[src/rtl/semaforo_monitor.sv]
// Passive checker on the semaforo A/B light outputs: flags encoding, conflict,
// transition-order and A phase-duration violations, with sticky first code and counters.
module semaforo_monitor #(
  parameter logic [7:0] T_VERDE    = 8'd3,
  parameter logic [7:0] T_AMARELO  = 8'd3,
  parameter logic [7:0] T_VERMELHO = 8'd3
) (
  input  logic       clk,
  input  logic       rst,
  input  logic [2:0] A,
  input  logic [2:0] B,
  output logic       err,
  output logic [2:0] err_code,
  output logic       err_pulse,
  output logic [7:0] viol_count,
  output logic [7:0] ciclos_a
);
  // state  | meaning
  // S_SYNC | first sample after reset; must be A verde with B vermelho
  // S_RUN  | every sample checked against previous lights and A duration
  typedef enum logic {S_SYNC, S_RUN} state_t;

  localparam logic [2:0] VERDE    = 3'b001;
  localparam logic [2:0] AMARELO  = 3'b010;
  localparam logic [2:0] VERMELHO = 3'b100;

  // Over-duration limits are 9 bits so T=255 never fires against the saturated counter.
  localparam logic [8:0] LIM_V = {1'b0, T_VERDE}    + 9'd1;
  localparam logic [8:0] LIM_A = {1'b0, T_AMARELO}  + 9'd1;
  localparam logic [8:0] LIM_R = {1'b0, T_VERMELHO} + 9'd1;

  state_t     r_state;
  logic [2:0] r_prev_a, r_prev_b;
  logic [7:0] r_dur;
  logic       r_err, r_pulse;
  logic [2:0] r_code;
  logic [7:0] r_viol, r_ciclos;

  logic       w_a_ok, w_b_ok, w_a_chg, w_b_chg, w_a_step_ok;
  logic [7:0] w_dur_inc;
  logic [8:0] w_dur_ext;
  logic [7:1] w_hit;
  logic [2:0] w_code;

  function automatic logic legal_step(input logic [2:0] p, input logic [2:0] c);
    return (p == VERDE && c == AMARELO) || (p == AMARELO && c == VERMELHO) ||
           (p == VERMELHO && c == VERDE);
  endfunction

  assign w_a_ok      = (A == VERDE) || (A == AMARELO) || (A == VERMELHO);
  assign w_b_ok      = (B == VERDE) || (B == AMARELO) || (B == VERMELHO);
  assign w_a_chg     = (A != r_prev_a);
  assign w_b_chg     = (B != r_prev_b);
  assign w_a_step_ok = legal_step(r_prev_a, A);
  assign w_dur_inc   = (r_dur == 8'hFF) ? r_dur : r_dur + 8'd1;
  assign w_dur_ext   = {1'b0, w_dur_inc};

  always_comb begin
    w_hit  = '0;
    w_code = 3'd0;
    if (r_state == S_SYNC) begin
      w_hit[3] = !(A == VERDE && B == VERMELHO);
    end else begin
      w_hit[1] = !w_a_ok || !w_b_ok;
      w_hit[2] = (A != VERMELHO) && (B != VERMELHO);
      if (w_a_ok) begin
        if (w_a_chg) begin
          w_hit[3] = !w_a_step_ok;
          w_hit[4] = (r_prev_a == AMARELO) && (r_dur != T_AMARELO);
        end else begin
          w_hit[4] = (A == AMARELO)  && (w_dur_ext == LIM_A);
          w_hit[5] = (A == VERDE)    && (w_dur_ext == LIM_V);
          w_hit[6] = (A == VERMELHO) && (w_dur_ext == LIM_R);
        end
      end
      if (w_b_ok && w_b_chg)
        w_hit[7] = !legal_step(r_prev_b, B) || (r_prev_b == VERMELHO && A != VERMELHO);
    end
    for (int k = 7; k >= 1; k--)
      if (w_hit[k]) w_code = 3'(k);
  end

  always_ff @(posedge clk) begin
    if (rst) begin
      r_state  <= S_SYNC;
      r_prev_a <= 3'd0;
      r_prev_b <= 3'd0;
      r_dur    <= 8'd0;
      r_err    <= 1'b0;
      r_code   <= 3'd0;
      r_pulse  <= 1'b0;
      r_viol   <= 8'd0;
      r_ciclos <= 8'd0;
    end else begin
      r_pulse <= |w_hit;
      if (|w_hit) begin
        if (r_viol != 8'hFF) r_viol <= r_viol + 8'd1;
        if (!r_err) begin
          r_err  <= 1'b1;
          r_code <= w_code;
        end
      end
      case (r_state)
        S_SYNC: begin
          r_prev_a <= A;
          r_prev_b <= B;
          r_dur    <= 8'd1;
          r_state  <= S_RUN;
        end
        default: begin
          // Illegally encoded lights are not history; keep the last legal value.
          if (w_a_ok) begin
            r_prev_a <= A;
            r_dur    <= w_a_chg ? 8'd1 : w_dur_inc;
            if (w_a_chg && w_a_step_ok && r_prev_a == VERMELHO)
              r_ciclos <= r_ciclos + 8'd1;
          end
          if (w_b_ok) r_prev_b <= B;
        end
      endcase
    end
  end

  assign err        = r_err;
  assign err_code   = r_code;
  assign err_pulse  = r_pulse;
  assign viol_count = r_viol;
  assign ciclos_a   = r_ciclos;
endmodule

[config.mk]
export PLATFORM = asap7
export DESIGN_NAME = semaforo_monitor
export DESIGN_NICKNAME = d
export VERILOG_FILES = /design/src/rtl/semaforo_monitor.sv
export SDC_FILE = /design/constraint.sdc
export NUM_CORES = 1
export LEC_CHECK = 0
export ABC_AREA = 1
export BUFFER_PORTS_ARGS = -buffer_cell BUFx2_ASAP7_75t_R
export CORE_UTILIZATION = 52
export CORNER = TC
export DETAILED_ROUTE_END_ITERATION = 16
export PLACE_DENSITY = 0.71
export SKIP_LAST_GASP = 1
export SLEW_MARGIN = 20
export SYNTH_ARGS = -nofsm -noshare
export SYNTH_HDL_FRONTEND = slang
export SYNTH_SLANG_ARGS = --single-unit
[constraint.sdc]
# times in ps, capacitances in fF
create_clock -name clk -period 384 [get_ports clk]
set_input_delay 76.8 -clock clk [delete_from_list [all_inputs] [get_ports clk]]
set_output_delay 76.8 -clock clk [all_outputs]
set_load 5 [all_outputs]
**Word level (Yosys, flattened, before mapping)**

Cells that the tools add are included.

- Flip-flop bits (word level): 36
- Bits of input ports: 8
- Word-level logic and storage cells: 97

- Add/sub/neg operators: 3
- Eq/ne operators: 22
- Mux-type cells: 24
- Bitwise gates (word level): 2
- Reductions and logical operators: 36

Operators by type and width:

| operator | count |
|---|---|
| 3-bit two-way mux | 11 |
| 8-bit by 1-bit adder with 8-bit output, second input constant | 3 |
| 1-bit logical AND | 16 |
| 8-bit two-way mux | 2 |
| 3-bit by 1-bit == test with 1-bit output, second input constant | 4 |
| 3-bit by 2-bit == test with 1-bit output, second input constant | 4 |
| 3-bit == test, second input constant | 4 |
| 1-bit logical OR | 10 |
| 8-bit by 3-bit == test with 1-bit output, second input constant | 1 |
| 8-bit == test, second input constant | 1 |
| 4-bit two-way mux | 2 |
| 8-bit by 2-bit != test with 1-bit output, second input constant | 1 |
| 8-bit != test, second input constant | 1 |
| 1-bit two-way mux | 7 |
| 7-bit OR reduction | 1 |
| 3-bit != test | 2 |
| 3-bit != test, second input constant | 2 |
| 1-bit zero test | 5 |
| 2-bit two-way mux | 2 |
| 2-bit by 1-bit != test with 1-bit output, second input constant | 2 |
| 2-bit AND reduction | 2 |
| 3-bit AND reduction | 1 |
| 1-bit inverter | 2 |
| 2-bit OR reduction | 1 |

**Longest topological paths before layout**

Gate-level depths: netlist of run 1.

- Depth in word-level cells: 15
- Gate-level depth with buffers: 12
- Depth with buffers taken out: 11

**Least setup slack after synthesis of run 1**

OpenSTA, ideal clock, no wires.

- Path type: input-to-reg
- Start: input port A[2]
- End: register r_viol[4], in the netlist viol_count[4]
- Setup time: 21.4 ps
- Data arrival time: 324.1 ps
- Data required time: 362.6 ps
- Path slack: 38.5 ps
- Cell stages on the path: 11
- Buffers on the path: 1
- Cell sequence: BUFx6f -> XOR2x2 -> NAND3x2 -> INVx3 -> NAND3x1 -> OAI21x1 -> NOR2x2 -> AOI21x1 -> INVx4 -> NAND2x1 -> AOI21x1

- Longest elaborated chain between the ends: 10
- Elaborated cells on any way between the ends: 33
- Classes of those cells: eq/ne: 5; mux: 8; reduce/logical: 20

RTL lines:

| what | RTL line | source |
|---|---|---|
| start, declared | 10 | `input logic [2:0] A,` |
| 3-bit by 2-bit == test with 1-bit output or 3-bit == test (tied branches) | -- |  |
| 1-bit logical AND | 46 | `return (p == VERDE && c == AMARELO) \|\| (p == AMARELO && c == VERMELHO) \|\|` |
| 1-bit logical OR (2 in series) | 46 |  |
| 1-bit zero test | 68 | `w_hit[3] = !w_a_step_ok;` |
| 1-bit two-way mux | 67 | `if (w_a_chg) begin` |
| 4-bit two-way mux | 66 | `if (w_a_ok) begin` |
| 1-bit two-way mux | 61 | `if (r_state == S_SYNC) begin` |
| 7-bit OR reduction (*) | 96 | `if (\|w_hit) begin` |
| 2-bit AND reduction (no line) (*) | -- |  |
| end signal, assigned | 97 | `if (r_viol != 8'hFF) r_viol <= r_viol + 8'd1;` |
| end, declared | 37 | `logic [7:0] r_viol, r_ciclos;` |

Every way passes the cells marked *; elsewhere a longest branch is shown, timed or not.
A chain may end at the register's enable or synchronous reset.

**Worst setup path in the final report of run 1**

- Start: register r_prev_a[0]
- End: register r_viol[3], in the netlist viol_count[3]

- Longest elaborated chain between the ends: 10
- Elaborated cells on any way between the ends: 19
- Classes of those cells: eq/ne: 4; mux: 6; reduce/logical: 9

RTL lines:

| what | RTL line | source |
|---|---|---|
| start, declared | 33 | `logic [2:0] r_prev_a, r_prev_b;` |
| start signal, assigned | 86 | `r_prev_a <= 3'd0;` |
| start signal, assigned | 105 | `r_prev_a <= A;` |
| start signal, assigned | 113 | `r_prev_a <= A;` |
| 3-bit by 1-bit == test with 1-bit output or 3-bit by 2-bit == test with 1-bit output (tied branches) | 46, 69 |  |
| 1-bit logical AND | 46 |  |
| 1-bit logical OR (2 in series) | 46 |  |
| 1-bit zero test | 68 |  |
| 1-bit two-way mux | 67 |  |
| 4-bit two-way mux (*) | 66 |  |
| 1-bit two-way mux | 61 |  |
| 7-bit OR reduction (*) | 96 |  |
| 2-bit AND reduction (no line) (*) | -- |  |

Marked as above.

==> results.sh, run 1 <==
export IMPL_drc=0
export IMPL_r2r_start="r_prev_a[0]$_SDFFE_PP0P_"
export IMPL_gp_routability_congestion=0.539
export IMPL_grt_overflow_total=0
export IMPL_ff_latch_area_sq_um=10.5
export IMPL_hold_violations=0
export IMPL_routed_via_density=5.88
export IMPL_grt_pass1_wl_um=860
export IMPL_min_from="rst"
export IMPL_synth_most_common_cell="INVx1"
export IMPL_grt_usage_pct=6.49
export IMPL_cellLeakagePower_nw=32.5
export IMPL_clkSlewWorstSetupHoldPaths_ps=35
export IMPL_clock_sinks=36
export IMPL_worstSetupStartpointType="flip-flop"
export IMPL_synth_common_cells="48 x INVx1, 39 x NAND2x1, 36 x DFFHQNx1"
export IMPL_worstReg2RegEnd="viol_count[3]$_SDFFE_PP0P_"
export IMPL_die_y_um=10.1
export IMPL_die_x_um=10.1
export IMPL_syn_area_per_cell_sq_um=0.118
export IMPL_synthCells=291
export IMPL_drtAntennaViolNets=0
export IMPL_synth_area_sq_um=34.5
export IMPL_async_reset_ff_share_pct=0
export IMPL_ys_types=26
export IMPL_die_area_sq_um=103
export IMPL_rows=29
export IMPL_clockPowerShare_pct=27.0
export IMPL_ir_worst_vdd_mv=1.67
export IMPL_multiInputGateArea_sq_um=20.4
export IMPL_fin_skew_ps=4.75
export IMPL_drtPass1Iterations=2
export IMPL_initial_core_util_pct=54.4
export IMPL_num_vias=2241
export IMPL_routed_wl_um=489
export IMPL_cap_viol_max_count=0
export IMPL_crit_type="flip-flop to flip-flop"
export IMPL_worstSkewPairLatency_ps=52
export IMPL_finalCriticalPeriod_ps=325
export IMPL_p_sw_share_pct=32.1
export IMPL_cts_resized=0
export IMPL_fin_nets=330
export IMPL_seqPwrFrac_pct=49.5
export IMPL_ctsRootBufferMaster="BUFx2"
export IMPL_drtIter0Drc=29
export IMPL_fillers=351
export IMPL_period_share_pct=84.7
export IMPL_coreArea_sq_um=63.4
export IMPL_ys_warnings_count=1
export IMPL_grt_pass1_vias=2084
export IMPL_clk_path_buf_depth=2
export IMPL_synth_top_cell_area_share_pct=30.4
export IMPL_synth_top_area_cell="DFFHQNx1"
export IMPL_p_switching_mw=0.0779
export IMPL_r2r_cells=10
export IMPL_final_cells=381
export IMPL_hold_ws_ps=47.8
export IMPL_hold_buffers=0
export IMPL_placed_cells=373
export IMPL_final_util_pct=60.7
export IMPL_synth_seq_cells=36
export IMPL_rsz0062_at_grt="no"
export IMPL_tightestPinTransition_ps=172
export IMPL_ys_flop_type="DFFHQNx1"
export IMPL_grt_max_degree=22
export IMPL_hp_class="primary input to flip-flop"
export IMPL_worstPathRequired_ps=422
export IMPL_area_growth_pct=11.6
export IMPL_maxSlewViolCount=0
export IMPL_whs_path_depth=2
export IMPL_portBuffers=28
export IMPL_worstPathMaxFanout=5
export IMPL_cts_made_buffers=5
export IMPL_synth_area_top_cells="DFFHQNx1 30%, NAND2x1 9.9%, AOI21x1 7.8%"
export IMPL_htree_levels=2
export IMPL_power_per_cell_area_nw_per_um2=6320
export IMPL_cp_end_kind="flip-flop"
export IMPL_reg2reg_slack_ps=59
export IMPL_p_total_mw=0.243
export IMPL_dp_hpwl_um=397
export IMPL_critPathLaunch="r_prev_a[0]$_SDFFE_PP0P_"
export IMPL_fmax_mhz=3080
export IMPL_wl_per_cell_um=1.28
export IMPL_cts_tree="done"
export IMPL_hold_end="viol_count[4]$_SDFFE_PP0P_"
export IMPL_max_slew_margin_pct=46.1
export IMPL_cts_setup_buffers=0
export IMPL_layout_drive_gt1_share_pct=28.8
export IMPL_status="complete, no violations"
export IMPL_crit_arrival_ps=363
export IMPL_synthesis_nets=299
export IMPL_finalSetupViolations=0
export IMPL_combPwrFrac_pct=23.5
export IMPL_yosysSeqAreaShare_pct=30.4
export IMPL_io_pins=29
export IMPL_internal_power_mw=0.165
export IMPL_tns_ps=0
export IMPL_diodes=0
power groups by stage:
stage	logic (mW)	clock network (mW)	registers, mW
4_1_cts	0.0576	0.0674	0.120
2_1_floorplan	0.0502	0	0.124
3_5_place_dp	0.0575	0	0.125
6_report	0.0571	0.0656	0.120
3_3_place_gp	0.0572	0	0.125
5_1_grt	0.0601	0.0707	0.121
cells by family (layout without fill, tap and decap cells):
group                     after synthesis  after routing  synth area share, %
DFF                                    36             36                 30.4
buffers and inverters                  67             99                 10.5
xor gates and xnor gates               14             14                 6.51
AOI/OAI and AO/OA                      66             66                 20.8
and+or+nand+nor                       108            108                 31.7
routing by layer:
metal | global-route usage (%) | share of wire, % | vias up | routed length, um
M6 | 0 | 0 | 0 | 0
M7 | 0 | 0 | - | 0
M2 | 15.6 | 44 | 1173 | 214
M4 | 2.35 | 7.8 | 19 | 38
M1 | - | - | 973 | -
M3 | 11.6 | 45 | 76 | 220
M5 | 2.24 | 3.5 | 0 | 17
flip-flops by register name, indices dropped and copies added, names as in the netlist:
register,cells
r_dur,8
err_code,3
r_state,1
r_prev_b,3
err_pulse,1
viol_count,8
ciclos_a,8
r_prev_a,3
err,1
placed cells by master, fill, tap and decap left out:
cell      instances
NAND2x1          39
INVx2             7
AND2x2            9
XOR2x2           14
NOR3x1            4
BUFx2            34
NOR2x1           25
OR2x2             1
OA21x2            9
OR5x1             1
NAND3x2           1
NOR2x2            1
AND3x1           12
INVx4             2
INVx1            48
NOR3x2            2
OR4x1             3
OA211x2           5
DFFHQNx1         36
AOI21x1          23
NAND3x1           6
BUFx10            1
INVx3             3
OAI21x1          16
AO21x1           13
BUFx3             4
OR3x1             4
how the worst max path moves through the flow:
| stage | slack [ps] | endpoint | depth (start not counted) |
|---|---|---|---|
| after CTS | 57 | viol_count[3]$_SDFFE_PP0P_ | 10 |
| after detailed placement | 16 | viol_count[2]$_SDFFE_PP0P_ | 12 |
| after global placement | 18 | viol_count[2]$_SDFFE_PP0P_ | 12 |
| after global routing | 42 | viol_count[2]$_SDFFE_PP0P_ | 10 |
| after floorplan | 38 | viol_count[4]$_SDFFE_PP0P_ | 11 |
| final | 59 | viol_count[3]$_SDFFE_PP0P_ | 10 |
worst max-delay path, cell delays in order (launching register included):
cell      delay (ps)
DFFHQNx1          78
XOR2x2            49
NAND3x2           17
INVx3             16
OAI21x1           15
OAI21x1           24
NOR2x2            23
AOI21x1           31
BUFx3             32
NAND2x1           12
AOI21x1           11
per-stage QoR:
| step | setup WS (ps) | instance area, sq um |
|---|---|---|
| 2_1_floorplan | 38.5 | 34.5 |
| 5_1_grt | 41.8 | 38.5 |
| 3_3_place_gp | 18.5 | 37.8 |
| 3_5_place_dp | 16.1 | 37.8 |
| 4_1_cts | 56.9 | 38.5 |
| 6_report | 58.8 | 38.5 |
area by class of cell:
cell class / instances / share of cell area, %
Clock buffer: 7 / 1.67
Multi-Input combinational cell: 188 / 52.9
Inverter: 59 / 7.35
Timing Repair Buffer: 32 / 6.21
Sequential cell: 36 / 27.3
Tap cell: 58 / 4.40
Clock inverter: 1 / 0.189
No activity file was read; power rests on OpenSTA's default activity.
==> run 2, diff against run 1 <==
Settings changed: ABC_AREA 1 to 0.
Clock period 384 ps to 320 ps, I/O delays scaled along.
==> results.sh, run 2 <==
export IMPL_maxSlewViolCount=0
export IMPL_htree_levels=2
export IMPL_combPwrFrac_pct=23.4
export IMPL_hp_class="primary input to flip-flop"
export IMPL_status="complete, but fails checks"
export IMPL_grt_usage_pct=8.29
export IMPL_finalSetupViolations=13
export IMPL_drc=0
export IMPL_drtIter0Drc=34
export IMPL_portBuffers=28
export IMPL_synth_seq_cells=36
export IMPL_cts_made_buffers=5
export IMPL_routed_wl_um=576
export IMPL_io_pins=29
export IMPL_clkSlewWorstSetupHoldPaths_ps=36
export IMPL_dp_hpwl_um=443
export IMPL_slowest_stage="DFFHQNx1"
export IMPL_synthCells=248
export IMPL_cts_tree="done"
export IMPL_die_y_um=9.65
export IMPL_fin_nets=343
export IMPL_worstPathMaxFanout=3
export IMPL_hold_violations=0
export IMPL_grt_pass1_wl_um=982
export IMPL_power_per_cell_area_nw_per_um2=7580
export IMPL_synth_top_area_cell="DFFHQNx1"
export IMPL_die_area_sq_um=93.2
export IMPL_yosysSeqAreaShare_pct=34.5
export IMPL_p_sw_share_pct=28.3
export IMPL_p_total_mw=0.304
export IMPL_hold_buffers=0
export IMPL_clock_sinks=36
export IMPL_cap_viol_max_count=0
export IMPL_clk_path_buf_depth=2
export IMPL_ys_flop_type="DFFHQNx1"
export IMPL_tns_ps=-139
export IMPL_crit_type="flip-flop to flip-flop"
export IMPL_worstSetupStartpointType="flip-flop"
export IMPL_drtPass1Iterations=4
export IMPL_initial_core_util_pct=52.9
export IMPL_finalCriticalPeriod_ps=340
export IMPL_period_share_pct=106
export IMPL_drtAntennaViolNets=0
export IMPL_final_util_pct=69.6
export IMPL_crit_arrival_ps=390
export IMPL_fmax_mhz=2940
export IMPL_hold_ws_ps=41.6
export IMPL_layout_drive_gt1_share_pct=43.8
export IMPL_rsz0062_at_grt="yes"
export IMPL_cp_end_kind="flip-flop"
export IMPL_die_x_um=9.65
export IMPL_syn_area_per_cell_sq_um=0.123
export IMPL_most_common_layout_cells="57 x BUFx3, 43 x INVx1, 36 x DFFHQNx1"
export IMPL_diodes=0
export IMPL_max_stage_delay_ps=61
export IMPL_ctsRootBufferMaster="BUFx2"
export IMPL_dp_slack_ps=-54.0
export IMPL_max_slew_margin_pct=54.4
export IMPL_synth_top_cell_area_share_pct=34.5
export IMPL_cellLeakagePower_nw=40.2
export IMPL_grt_overflow_total=0
export IMPL_area_growth_pct=31.5
export IMPL_synthesis_nets=256
export IMPL_fin_skew_ps=5.34
export IMPL_synth_most_common_cell="INVx1"
export IMPL_tightestPinTransition_ps=146
export IMPL_setup_ws_ps=-20.0
export IMPL_grt_pass1_vias=2354
export IMPL_ys_warnings_count=1
export IMPL_synth_area_sq_um=30.5
export IMPL_routed_via_density=6.28
export IMPL_worstPathRequired_ps=370
export IMPL_seqPwrFrac_pct=46.3
export IMPL_synth_area_top_cells="DFFHQNx1 34%, INVx1 6.2%, OA211x2 5.4%"
export IMPL_ys_types=34
export IMPL_num_vias=2462
export IMPL_async_reset_ff_share_pct=0
export IMPL_internal_power_mw=0.218
export IMPL_wl_per_cell_um=1.47
export IMPL_p_switching_mw=0.0861
export IMPL_layout_commonest_cell="BUFx3"
export IMPL_coreArea_sq_um=57.6
export IMPL_gp_routability_congestion=0.590
export IMPL_rows=28
export IMPL_grt_max_degree=23
export IMPL_cp_cell_sequence="AND4x1, AND5x2, AND5x1, OA211x2, OR4x2, NOR2x2, BUFx3, OR5x1, OA211x2"
export IMPL_clockPowerShare_pct=30.3
export IMPL_ir_worst_vdd_mv=1.84
export IMPL_synth_common_cells="43 x INVx1, 36 x DFFHQNx1, 18 x OR3x1"
export IMPL_path_common_cell="OA211x2"
export IMPL_violations="setup timing"
export IMPL_worstSkewPairLatency_ps=54
==> run 2: cell count changes after synthesis, moves of 6 or more <==
| cell | before | now |
|---|---|---|
| XNOR2x2 | 0 | 6 |
| NOR2x1 | 25 | 8 |
| OR4x1 | 3 | 11 |
| INVx2 | 7 | 0 |
| NAND2x1 | 39 | 13 |
| OA211x2 | 5 | 14 |
| OR3x1 | 4 | 18 |
| AO21x1 | 13 | 7 |
| OR2x2 | 1 | 9 |
| AOI21x1 | 23 | 7 |
| XOR2x2 | 14 | 1 |
==> run 2: what timing repair did <==
| item | in CTS | in global routing |
|---|---|---|
| pin swaps | 9 | 1 |
| setup buffers | 3 | 3 |
| gates resized for setup | 6 | 0 |
| gates cloned | 1 | 0 |
| endpoints found under the setup margin | 15 | 15 |
==> run 2: path summary, 6_finish.rpt <==
check	from	endpoint	slack (ps)	cells after the start
hold reg to reg	err$_SDFFE_PP0P_	err$_SDFFE_PP0P_	61	1
hold / removal	rst	viol_count[4]$_SDFFE_PP0P_	42	3
setup reg to reg	r_dur[3]$_SDFFE_PP0P_	err_code[0]$_SDFFE_PP0P_	-20	9
setup / recovery	r_dur[3]$_SDFFE_PP0P_	err_code[0]$_SDFFE_PP0P_	-20	9
==> run 2: power groups by stage <==
stage | combinational, mW | clock (mW) | sequential, mW
floorplan | 0.0452 | 0 | 0.148
global placement | 0.0673 | 0 | 0.147
detailed placement | 0.0679 | 0 | 0.147
CTS | 0.0704 | 0.0930 | 0.141
global route | 0.0741 | 0.0974 | 0.141
finish | 0.0711 | 0.0920 | 0.141
==> run 2: kinds of logic (layout without fill, tap and decap cells) <==
| group | count (synthesis) | count (layout) | synth area share (%) |
|---|---|---|---|
| AOI/OAI and AO/OA | 52 | 52 | 19.8 |
| buffers and inverters | 53 | 141 | 9.57 |
| and+or+nand+nor | 96 | 96 | 30.2 |
| xor gates and xnor gates | 11 | 11 | 5.98 |
| DFF | 36 | 36 | 34.5 |
==> run 2: layout make-up <==
type / count / area, sq um
well taps: 56 / 1.63
fillers: 341 / 17.5
clock buffers: 7 / 0.773
clock inverters: 1 / 0.102
multi-input cells: 159 / 17.4
repair buffers: 90 / 7.76
inverters: 43 / 1.88
flip-flops and latches: 36 / 10.5
==> run 2: metrics by stage <==
step / instances / area (sq um)
after detailed placement: 377 / 38.3
after global routing: 392 / 40.1
after global placement: 377 / 38.3
final: 392 / 40.1
after CTS: 389 / 39.8
after floorplan: 248 / 31.0
==> run 2: routing by layer <==
metal | track usage, % | vias to the layer above | routed length (um)
M1 | - | 1028 | -
M2 | 18.3 | 1301 | 218
M3 | 16.3 | 113 | 281
M4 | 3.08 | 20 | 57
M5 | 2.65 | 0 | 19
M6 | 0 | 0 | 0
M7 | 0 | - | 0
==> run 2: worst max-delay path, delay by kind of cell, from the launching register on <==
kind | cells | cell delay, ps
flops | 1 | 61
compound gates | 2 | 65
simple gates | 6 | 190
buf+inv | 1 | 20
